`config.mk`:
```
export PLATFORM = ihp-sg13g2
export DESIGN_NAME = noise_access_sched
export DESIGN_NICKNAME = d
export VERILOG_FILES = /design/src/rtl/noise_access_sched.sv
export SDC_FILE = /design/constraint.sdc
export NUM_CORES = 1
export LEC_CHECK = 0
export BUFFER_PORTS_ARGS = -buffer_cell sg13g2_buf_2
export CORE_MARGIN = 24
export CORE_UTILIZATION = 40
export DETAILED_ROUTE_END_ITERATION = 16
export GPL_TIMING_DRIVEN = 0
export HOLD_SLACK_MARGIN = 0.05
export SYNTH_ARGS = -nofsm -noshare
export SYNTH_HDL_FRONTEND = slang
export SYNTH_SLANG_ARGS = --single-unit
```
`constraint.sdc`:
```
create_clock -name clk -period 1.5 [get_ports clk]
set_input_delay 0.075 -clock clk [delete_from_list [all_inputs] [get_ports clk]]
set_output_delay 0.075 -clock clk [all_outputs]
set_load 0.02 [all_outputs]
```
`src/rtl/noise_access_sched.sv`:
```
// Shares one 24-bit LFSR noise generator among NUM_REQ requesters: reset pulse, warm-up, round-robin bursts.
// Latency: a request seen in ARB gives grant/out_valid next cycle; 1-cycle ARB bubble between bursts.
// Backpressure: out_ready low holds data/id/grant and stalls the generator; optional NOISE_STATS_EN adds counters.
module noise_access_sched #(
   parameter int NUM_REQ       = 4,
   parameter int ID_W          = 2,
   parameter int WIDTH         = 24,
   parameter int BURST_LEN     = 4,
   parameter int WARMUP_CYCLES = 24
) (
   input  logic               clk,
   input  logic               reset,
   output logic               gen_enable,
   output logic               gen_reset,
   input  logic [WIDTH-1:0]   gen_q,
   input  logic [NUM_REQ-1:0] req,
   output logic [NUM_REQ-1:0] grant,
   output logic [WIDTH-1:0]   out_data,
   output logic               out_valid,
   output logic [ID_W-1:0]    out_id,
   input  logic               out_ready,
   input  logic               cfg_we,
   input  logic [ID_W-1:0]    cfg_addr,
   input  logic [2:0]         cfg_shift
`ifdef NOISE_STATS_EN
   ,
   output logic [15:0]        sample_count,
   output logic [7:0]         abort_count
`endif
);

   typedef enum logic [1:0] {
      GRST  = 2'd0,
      WARM  = 2'd1,
      ARB   = 2'd2,
      SERVE = 2'd3
   } state_t;

   state_t               state;
   state_t               state_nxt;
   logic [7:0]           warm_cnt;
   logic [7:0]           warm_cnt_nxt;
   logic [7:0]           burst_cnt;
   logic [7:0]           burst_cnt_nxt;
   logic [ID_W-1:0]      rr_ptr;
   logic [ID_W-1:0]      rr_ptr_nxt;
   logic [ID_W-1:0]      out_id_nxt;
   logic [NUM_REQ-1:0]   grant_nxt;
   logic [2:0]           shift_tbl [NUM_REQ];

   logic                 pick_vld;
   logic [ID_W-1:0]      pick_id;
   logic [ID_W-1:0]      pick_sel;
   int                   pick_idx;

   logic                 req_act;
   logic                 xfer;
   logic [ID_W-1:0]      id_inc;
   logic signed [WIDTH-1:0] shifted;

   // Active requester still asking, and a transfer when the consumer takes the sample.
   assign req_act   = req[out_id];
   assign out_valid = (state == SERVE) && req_act && !reset;
   assign xfer      = out_valid && out_ready;

   // Next round-robin start point: one past the requester just served.
   assign id_inc = (out_id == ID_W'(NUM_REQ - 1)) ? '0 : out_id + 1'b1;

   // Round-robin pick: first requester at or after rr_ptr, wrapping.
   always_comb begin
      pick_vld = 1'b0;
      pick_id  = '0;
      pick_idx = 0;
      pick_sel = '0;
      for (int i = 0; i < NUM_REQ; i++) begin
         pick_idx = (int'(rr_ptr) + i) % NUM_REQ;
         pick_sel = ID_W'(pick_idx);
         if (!pick_vld && req[pick_sel]) begin
            pick_vld = 1'b1;
            pick_id  = pick_sel;
         end
      end
   end

   // Next-state and generator control; generator outputs are quiet while reset is held.
   always_comb begin
      state_nxt     = state;
      warm_cnt_nxt  = warm_cnt;
      burst_cnt_nxt = burst_cnt;
      rr_ptr_nxt    = rr_ptr;
      grant_nxt     = grant;
      out_id_nxt    = out_id;
      gen_reset     = 1'b0;
      gen_enable    = 1'b0;
      case (state)
         GRST: begin
            gen_reset    = 1'b1;
            warm_cnt_nxt = '0;
            state_nxt    = WARM;
         end
         WARM: begin
            gen_enable = 1'b1;
            if (warm_cnt == 8'(WARMUP_CYCLES - 1)) begin
               state_nxt = ARB;
            end else begin
               warm_cnt_nxt = warm_cnt + 8'd1;
            end
         end
         ARB: begin
            if (pick_vld) begin
               grant_nxt          = '0;
               grant_nxt[pick_id] = 1'b1;
               out_id_nxt         = pick_id;
               burst_cnt_nxt      = 8'(BURST_LEN);
               state_nxt          = SERVE;
            end
         end
         SERVE: begin
            if (!req_act) begin
               // Requester dropped out mid-burst: abandon it and move on.
               rr_ptr_nxt = id_inc;
               grant_nxt  = '0;
               state_nxt  = ARB;
            end else if (xfer) begin
               gen_enable    = 1'b1;
               burst_cnt_nxt = burst_cnt - 8'd1;
               if (burst_cnt == 8'd1) begin
                  rr_ptr_nxt = id_inc;
                  grant_nxt  = '0;
                  state_nxt  = ARB;
               end
            end
         end
         default: state_nxt = GRST;
      endcase
      if (reset) begin
         gen_reset  = 1'b0;
         gen_enable = 1'b0;
      end
   end

   // State register.
   always_ff @(posedge clk) begin
      if (reset) begin
         state <= GRST;
      end else begin
         state <= state_nxt;
      end
   end

   // Burst context: counters, round-robin pointer, registered grant and id.
   always_ff @(posedge clk) begin
      if (reset) begin
         warm_cnt  <= '0;
         burst_cnt <= '0;
         rr_ptr    <= '0;
         grant     <= '0;
         out_id    <= '0;
      end else begin
         warm_cnt  <= warm_cnt_nxt;
         burst_cnt <= burst_cnt_nxt;
         rr_ptr    <= rr_ptr_nxt;
         grant     <= grant_nxt;
         out_id    <= out_id_nxt;
      end
   end

   // Per-requester attenuation table; writes land in any state except reset.
   always_ff @(posedge clk) begin
      if (reset) begin
         for (int i = 0; i < NUM_REQ; i++) begin
            shift_tbl[i] <= '0;
         end
      end else if (cfg_we) begin
         shift_tbl[cfg_addr] <= cfg_shift;
      end
   end

   // Attenuated sample, masked to zero when nothing is offered.
   always_comb begin
      shifted  = $signed(gen_q) >>> shift_tbl[out_id];
      out_data = out_valid ? shifted : '0;
   end

`ifdef NOISE_STATS_EN
   // Transfer counter wraps; abort counter saturates.
   always_ff @(posedge clk) begin
      if (reset) begin
         sample_count <= '0;
         abort_count  <= '0;
      end else begin
         if (xfer) begin
            sample_count <= sample_count + 16'd1;
         end
         if ((state == SERVE) && !req_act && (abort_count != 8'hFF)) begin
            abort_count <= abort_count + 8'd1;
         end
      end
   end
`endif

endmodule

```
==> impl_metrics.json, run 1 <==
{
  "wl_per_cell_um": 24.8,
  "setup_viol_count_final": 22,
  "start_util": 0.414,
  "tightest_slew_ns": 0.394,
  "core_um2": 13200,
  "setup_ws_ns": -0.0955,
  "crit_required_ns": 1.42,
  "area_growth_pct": 31.3,
  "port_buffers": 67,
  "grt_max_degree": 9,
  "max_freq_ghz": 0.627,
  "synth.yosys.warnings": 1,
  "rsz0062_at_grt": "yes",
  "status": "complete, but fails checks",
  "num_io_pins": 70,
  "fp.dieArea_um2": 27200,
  "numClockSinks": 40,
  "grt_pass1_vias": 2897,
  "violations": "negative setup slack",
  "total_leakage_power_nw": 426,
  "finClkSkew_ns": 0.0112,
  "hold_viol": 0,
  "holdCritStartpoint": "reset",
  "fin_hold_ws_ns": 0.113,
  "dp_cells": 466,
  "post-route-min-period_ns": 1.60,
  "max-vdd-ir-drop_uv": 4130,
  "track_usage": 0.0607,
  "antenna_found_initial": 0,
  "cts_tree": "done",
  "drc": 0,
  "maxCapViolCount": 0,
  "final_core_util": 0.543,
  "ys_ff_latch": 40,
  "ant_nets": 0,
  "min_path_type": "input pin to flip-flop",
  "synth_cells": 347,
  "clk_latency_ns": 0.23,
  "seq_area_frac_synth": 0.358,
  "dp_hpwl_mm": 9.58,
  "path_clk_slew_ns": 0.05,
  "synth.avg_cell_area_um2": 15.8,
  "p_total_mw": 2.19,
  "r2r_cells": 7,
  "cp_max_fo": 3,
  "maxSlewViolCount": 0,
  "grt_pass1_wl_mm": 18.7,
  "final_cells": 493,
  "cts_buffer_depth": 2,
  "finalCritPeriodShare": 1.06,
  "antenna_cells": 0,
  "num_vias": 2866,
  "yosysUniqueCellTypes": 34,
  "cts_max_level": 3,
  "fin_nets": 532,
  "reg2reg_from": "state[0]",
  "routed_wl_mm": 12.2,
  "cts_buffers": 9,
  "worstSetupEndpointType": "primary output",
  "crit_type": "flip-flop to primary output",
  "rows": 30,
  "synth_area_um2": 5470,
  "startpoint_type": "flip-flop",
  "die_w_um": 165,
  "drive_above_1_share": 0.249,
  "min_path_cells": 3,
  "firstDrtPassIters": 4,
  "grt_overflow": 0,
  "cts-root-buf": "buf_4",
  "cp.arrival_ns": 1.52,
  "max-slew-margin-rel": 0.843,
  "die_h_um": 165,
  "drv_fanout": 0,
  "power_density_nw_per_um2": 304,
  "drt-initial-drc-count": 156,
  "via_per_inst": 5.81,
  "gp_congestion": 0.513,
  "tap_cells": 0
}
==> worst paths after layout <==
path / to / slack (ns)
max reg2reg: grant[0] / 0.14
min reg2reg: grant[3] / 0.31
max: out_data[3] / -0.1
min: rr_ptr[1] / 0.11
==> sequential cells by signal, summed over array words and instances (netlist names), named ones only <==
register   count
burst_cnt      8
grant          4
out_id         2
rr_ptr         2
shift_tbl     12
state          2
warm_cnt       8
==> kinds of logic (layout without fill, tap and decap cells) <==
| family | Yosys count | in the layout | synth area share |
|---|---|---|---|
| XOR/XNOR | 9 | 9 | 0.0239 |
| multiplexers | 61 | 61 | 0.217 |
| AO/OA/AOI/OAI | 64 | 64 | 0.119 |
| flip-flops | 40 | 40 | 0.358 |
| AND/OR/NAND/NOR | 116 | 116 | 0.199 |
| buffers and inverters | 56 | 163 | 0.0822 |
| other | 1 | 40 | 0.00133 |
==> critical path, cell delays in order, from the launching register on <==
cell	delay [ns]
dfrbpq_2	0.22
mux4_1	0.25
buf_8	0.09
buf_16	0.07
buf_2	0.08
mux2_1	0.15
mux2_1	0.15
a22oi_1	0.12
inv_1	0.07
buf_8	0.09
==> layout by cell type, fill, tap and decap left out, types with 18 or more instances in the layout <==
master	netlist	final
a21oi_1	25	23
mux2_1	57	55
nor2_1	20	19
buf_1	7	23
inv_1	32	30
nand2_1	18	18
tiehi	1	40
buf_8	3	20
dfrbpq_1	40	38
buf_2	9	69
a22oi_1	20	20
==> power breakdown <==
| group | switching (mW) | internal [mW] | total [mW] |
|---|---|---|---|
| sequential | 0.00499 | 1.46 | 1.46 |
| clock | 0.241 | 0.220 | 0.462 |
| combinational | 0.128 | 0.138 | 0.266 |
==> cells in the mapped netlist (all sizes together) <==
cell type	n	area, um^2
tiehi	1	7.26
xor2	3	43.5
and4	1	14.5
dfrbpq	40	1960
and3	1	12.7
inv	32	174
and2	10	90.7
or2	3	27.2
nand3b	1	12.7
xnor2	6	87.1
nor2b	12	112
nor4	9	142
a221oi	4	58.1
nand2b	16	145
mux2	57	1030
nand4	2	21.8
a22oi	20	217
or3	2	25.4
nor2	22	167
buf	24	276
o21ai	12	109
a21o	3	38.1
nand2	18	131
or4	3	43.5
a21oi	25	227
nor3	8	72.6
nand3	8	72.6
mux4	4	152
==> per-stage QoR <==
stage / area (um^2) / TNS [ns] / setup WS (ns)
floorplan: 5760 / 0 / 0.232
global placement: 6360 / 0 / 0.0752
detailed placement: 6460 / -1.49 / -0.105
CTS: 6970 / -1.63 / -0.0977
global route: 7190 / -3.34 / -0.200
finish: 7190 / -1.03 / -0.0955
==> what timing repair did <==
action | in CTS | in global routing
setup buffers | 5 | 13
hold buffers | 3 | 0
gates resized for setup | 37 | 20
endpoints found under the setup margin | 23 | 27
hold endpoints to repair | 6 | 0
cloned | 0 | 0
pin swaps | 14 | 11
==> per-layer routing <==
layer	GRT usage	vias to the layer above	wire, um	share of wire
Metal3	0.0900	77	4980	0.41
Metal1	-	1503	-	-
Metal4	0.00202	0	377	0.031
Metal5	0	-	0	0
Metal2	0.159	1286	6870	0.56
==> final cells by class <==
cell class | instances | area, um^2
repair buffers | 101 | 1220
fillers | 748 | 6040
inverters | 32 | 181
tie cells | 40 | 290
multi-input cells | 250 | 3080
clock buffers | 9 | 131
plain buffers | 21 | 321
flip-flops and latches | 40 | 1960
Note: power is estimated with default switching activity, not from simulation.
==> inputs of run 2 (changes only) <==
- CELL_PAD_IN_SITES_DETAIL_PLACEMENT: not set -> 0
- CELL_PAD_IN_SITES_GLOBAL_PLACEMENT: not set -> 2
- CORE_UTILIZATION: 40 -> 36
- PLACE_DENSITY_LB_ADDON: not set -> 0.1
- clock period: 1.5 -> 1.8 ns (I/O delays scaled with it)
==> impl_metrics.json, run 2 (synthesis gave the netlist of run 1 again) <==
{
  "worstSetupEndpointType": "primary output",
  "ant_nets": 0,
  "numClockSinks": 40,
  "crit_path_start": "out_id[0]",
  "antenna_found_initial": 0,
  "finalCritPeriodShare": 0.941,
  "setup_ws_ns": 0.106,
  "final_common_cell": "buf_2",
  "fin_hold_ws_ns": 0.0710,
  "tap_cells": 0,
  "port_buffers": 67,
  "reg2reg_from": "state[0]",
  "crit_type": "flip-flop to primary output",
  "die_w_um": 171,
  "cts_buffer_depth": 2,
  "num_io_pins": 70,
  "firstDrtPassIters": 4,
  "tightest_slew_ns": 0.369,
  "antenna_cells": 0,
  "drive_above_1_share": 0.230,
  "top_regs": "shift_tbl: 12 flops, burst_cnt: 8 flops, warm_cnt: 8 flops",
  "max-vdd-ir-drop_uv": 5110,
  "regMostFlops": "shift_tbl",
  "grt_max_degree": 9,
  "largest_reg_flops": 12,
  "fin_nets": 518,
  "max_freq_ghz": 0.590,
  "num_vias": 2711,
  "grt_overflow": 0,
  "area_growth_pct": 22.4,
  "top_layer": "Metal4",
  "rows": 31,
  "die_h_um": 171,
  "grt_pass1_wl_mm": 18.5,
  "cts_max_level": 3,
  "metal3_length_mm": 5.64,
  "place_area_um2": 6460,
  "p_total_mw": 1.81,
  "startpoint_type": "flip-flop",
  "finClkSkew_ns": 0.00766,
  "track_usage": 0.0552,
  "rsz0062_at_grt": "no",
  "cp.arrival_ns": 1.60,
  "clk_latency_ns": 0.22,
  "cp_max_fo": 8,
  "power_density_nw_per_um2": 270,
  "hold_viol": 0,
  "wl_metal4_um": 72,
  "drc": 0,
  "drv_fanout": 0,
  "min_path_type": "input pin to flip-flop",
  "core_um2": 14400,
  "cts_buffers": 9,
  "most-common-layout-cells": "buf_2 (76), mux2_1 (57), tiehi (40), dfrbpq_1 (38), inv_1 (31)",
  "total_leakage_power_nw": 507,
  "gp_congestion": 0.524,
  "crit_required_ns": 1.71,
  "holdCritStartpoint": "cfg_shift[2]",
  "cts-root-buf": "buf_4",
  "status": "finished, final reports clean",
  "cts_tree": "done",
  "maxSlewViolCount": 0,
  "start_util": 0.380,
  "finalInstanceArea_um2": 6700,
  "fp.dieArea_um2": 29300,
  "place_ws_ns": 0.143,
  "tns_ns": 0,
  "dp_hpwl_mm": 9.83,
  "path_clk_slew_ns": 0.05,
  "routed_wl_mm": 11.9,
  "maxCapViolCount": 0,
  "setup_viol_count_final": 0,
  "drt-initial-drc-count": 102,
  "wl_per_cell_um": 24.8,
  "max-slew-margin-rel": 0.853,
  "post-route-min-period_ns": 1.69,
  "grt_pass1_vias": 2887,
  "wl_metal2_mm": 6.17,
  "via_per_inst": 5.66
}
-- run 2: worst max-delay path, stage by stage, from the launching register on --
cell,delay (ns)
dfrbpq_2,0.20
buf_8,0.09
mux4_1,0.25
nand3_1,0.12
buf_8,0.11
nor2b_2,0.06
buf_4,0.10
buf_4,0.12
a221oi_1,0.08
o21ai_1,0.13
buf_2,0.14
-- run 2: power by group --
part / internal [mW] / switching (mW)
Clock: 0.184 / 0.207
Sequential: 1.21 / 0.00396
Combinational: 0.101 / 0.100
-- run 2: path summary, 6_finish.rpt --
path | end | depth (start not counted) | slack, ns
worst max-delay path | out_data[17] | 10 | 0.11
worst min-delay path | shift_tbl[1][2] | 3 | 0.07
worst max register to register | grant[1] | 7 | 0.34
worst min register to register | grant[2] | 2 | 0.30
-- run 2: area by class of cell --
cell class,count,area (um^2)
clock buffers,9,131
multi-input cells,250,3060
plain buffers,24,290
flip-flops and latches,40,1960
inverters,32,176
tie cells,40,290
fillers,910,7700
repair buffers,84,795
-- run 2: repair_timing --
| item | 4_1_cts | 5_1_grt |
|---|---|---|
| hold endpoints to repair | 1 | 0 |
| endpoints found under the setup margin | 19 | 19 |
| setup buffers | 0 | 3 |
| pin swaps | 0 | 3 |
| resized for setup | 7 | 12 |
| hold buffers | 1 | 0 |
-- run 2: stage by stage --
step | utilization | instances
finish | 0.465 | 479
global route | 0.465 | 479
CTS | 0.460 | 476
detailed placement | 0.449 | 466
global placement | 0.442 | 453
floorplan | - | 386
-- run 2: routing by layer --
metal   vias to the layer above  track usage
Metal4                        0            0
Metal1                     1473            -
Metal3                       23       0.0960
Metal2                     1215        0.128
Metal5                        -            0
==> inputs of run 3 (changes only) <==
- CORE_MARGIN: 24 -> 20
- GPL_TIMING_DRIVEN: 0 -> not set
==> impl_metrics.json, run 3 (synthesis gave the netlist of run 1 again) <==
{
  "status": "finished, final reports clean",
  "ant_nets": 0,
  "finClkSkew_ns": 0.00798,
  "numClockSinks": 40,
  "min_path_type": "input pin to flip-flop",
  "grt_pass1_wl_mm": 17.4,
  "fp.dieArea_um2": 26700,
  "slowest_delay_ns": 0.22,
  "num_vias": 2673,
  "gp_congestion": 0.503,
  "fin_nets": 505,
  "die_w_um": 163,
  "crit_type": "flip-flop to primary output",
  "crit_required_ns": 1.71,
  "finalInstanceArea_um2": 6480,
  "tap_cells": 0,
  "worstSetupEndpointType": "primary output",
  "drv_fanout": 0,
  "area_growth_pct": 18.3,
  "drive_above_1_share": 0.202,
  "crit_slowest_cell": "mux4_1",
  "total_leakage_power_nw": 516,
  "post-route-min-period_ns": 1.68,
  "cts_buffers": 9,
  "drc": 0,
  "rows": 31,
  "cp_max_fo": 8,
  "final_core_util": 0.450,
  "tightest_slew_ns": 0.345,
  "num_io_pins": 70,
  "hold_viol": 0,
  "finalCritPeriodShare": 0.932,
  "grt_pass1_vias": 2853,
  "holdBufCountCts": 0,
  "antenna_found_initial": 0,
  "port_buffers": 69,
  "power_density_nw_per_um2": 277,
  "grt_overflow": 0,
  "grt_max_degree": 9,
  "setup_viol_count_final": 0,
  "cts_max_level": 3,
  "final_common_cell": "buf_2",
  "cp.arrival_ns": 1.59,
  "drt-initial-drc-count": 87,
  "regMostFlops": "shift_tbl",
  "maxCapViolCount": 0,
  "p_total_mw": 1.79,
  "dp_hpwl_mm": 9.16,
  "maxSlewViolCount": 0,
  "firstDrtPassIters": 4,
  "track_usage": 0.0573,
  "cts_buffer_depth": 2,
  "cts-root-buf": "buf_4",
  "max-vdd-ir-drop_uv": 2620,
  "antenna_cells": 0,
  "wl_per_cell_um": 23.9,
  "startpoint_type": "flip-flop",
  "rsz0062_at_grt": "no",
  "via_per_inst": 5.74,
  "cts_tree": "done",
  "tns_ns": 0,
  "path_clk_slew_ns": 0.04,
  "path_cells": "mux4_1 -> buf_2 -> buf_2 -> mux2_1 -> mux2_1 -> a22oi_1 -> inv_1 -> buf_2",
  "r2r_cells": 5,
  "place_area_um2": 6320,
  "clk_latency_ns": 0.23,
  "start_util": 0.380,
  "max_freq_ghz": 0.596,
  "max-slew-margin-rel": 0.862,
  "top_regs": "shift_tbl: 12 flops, burst_cnt: 8 flops, warm_cnt: 8 flops",
  "routed_wl_mm": 11.1,
  "die_h_um": 163,
  "core_um2": 14400,
  "crit_top_cell": "buf_2",
  "largest_reg_flops": 12,
  "min_path_cells": 3,
  "most-common-layout-cells": "buf_2 (73), mux2_1 (57), tiehi (40), dfrbpq_1 (39), inv_1 (31)"
}
==> run 3: changes by cell type in the layout (fill, tap and decap cells not counted) <==
cell,previous run,this run
buf_1,16,19
buf_2,76,73
buf_4,19,10
buf_8,5,2
dfrbpq_1,38,39
dfrbpq_2,2,1
dlygate4sd3_1,1,0
==> run 3: cell type report <==
class                   count  area, um^2
flip-flops and latches     40        1960
repair buffers             95         862
inverters                  32         176
tie cells                  40         290
clock buffers               9         131
multi-input cells         250        3060
fillers                   912        7920
==> run 3: worst paths after layout <==
kind / start / endpoint / slack [ns]
max: flip-flop / out_data[6] / 0.12
min: cfg_shift[1] / shift_tbl[1][1] / 0.07
max reg2reg: burst_cnt[1] / grant[1] / 0.52
min reg2reg: grant[2] / grant[2] / 0.30
==> run 3: through the flow <==
| step | hold slack [ns] | std cells | setup WS, ns |
|---|---|---|---|
| floorplan | 0.196 | 386 | 0.517 |
| global placement | 0.284 | 455 | 0.295 |
| detailed placement | 0.288 | 455 | 0.318 |
| CTS | 0.0557 | 464 | 0.0606 |
| global route | 0.0546 | 466 | 0.0186 |
| finish | 0.0651 | 466 | 0.122 |
==> run 3: report_power, final <==
group / switching [mW] / total [mW] / internal (mW)
sequential: 0.00534 / 1.22 / 1.21
clock: 0.200 / 0.383 / 0.183
combinational: 0.0957 / 0.190 / 0.0940
total: 0.301 / 1.79 / 1.49
==> run 3: metal layers <==
layer   vias up  global-route usage  share of wire  wire length, um
Metal5        -                   0              0                0
Metal4        0                   0         0.0057               64
Metal3       25              0.0980           0.48             5320
Metal2     1208               0.135           0.52             5760
Metal1     1440                   -              -                -
==> run 3: critical path, delay by kind of cell (launching register included) <==
kind / cells / cell delay [ns]
compound gates: 1 / 0.11
mux: 3 / 0.57
flops: 1 / 0.21
buf+inv: 4 / 0.48
==> run 3: repair_timing <==
action                                  4_1_cts  5_1_grt
endpoints found under the setup margin        0       15
setup buffers                                 0        2
endpoints found under the hold margin         0        0
gates resized for setup                       0        2
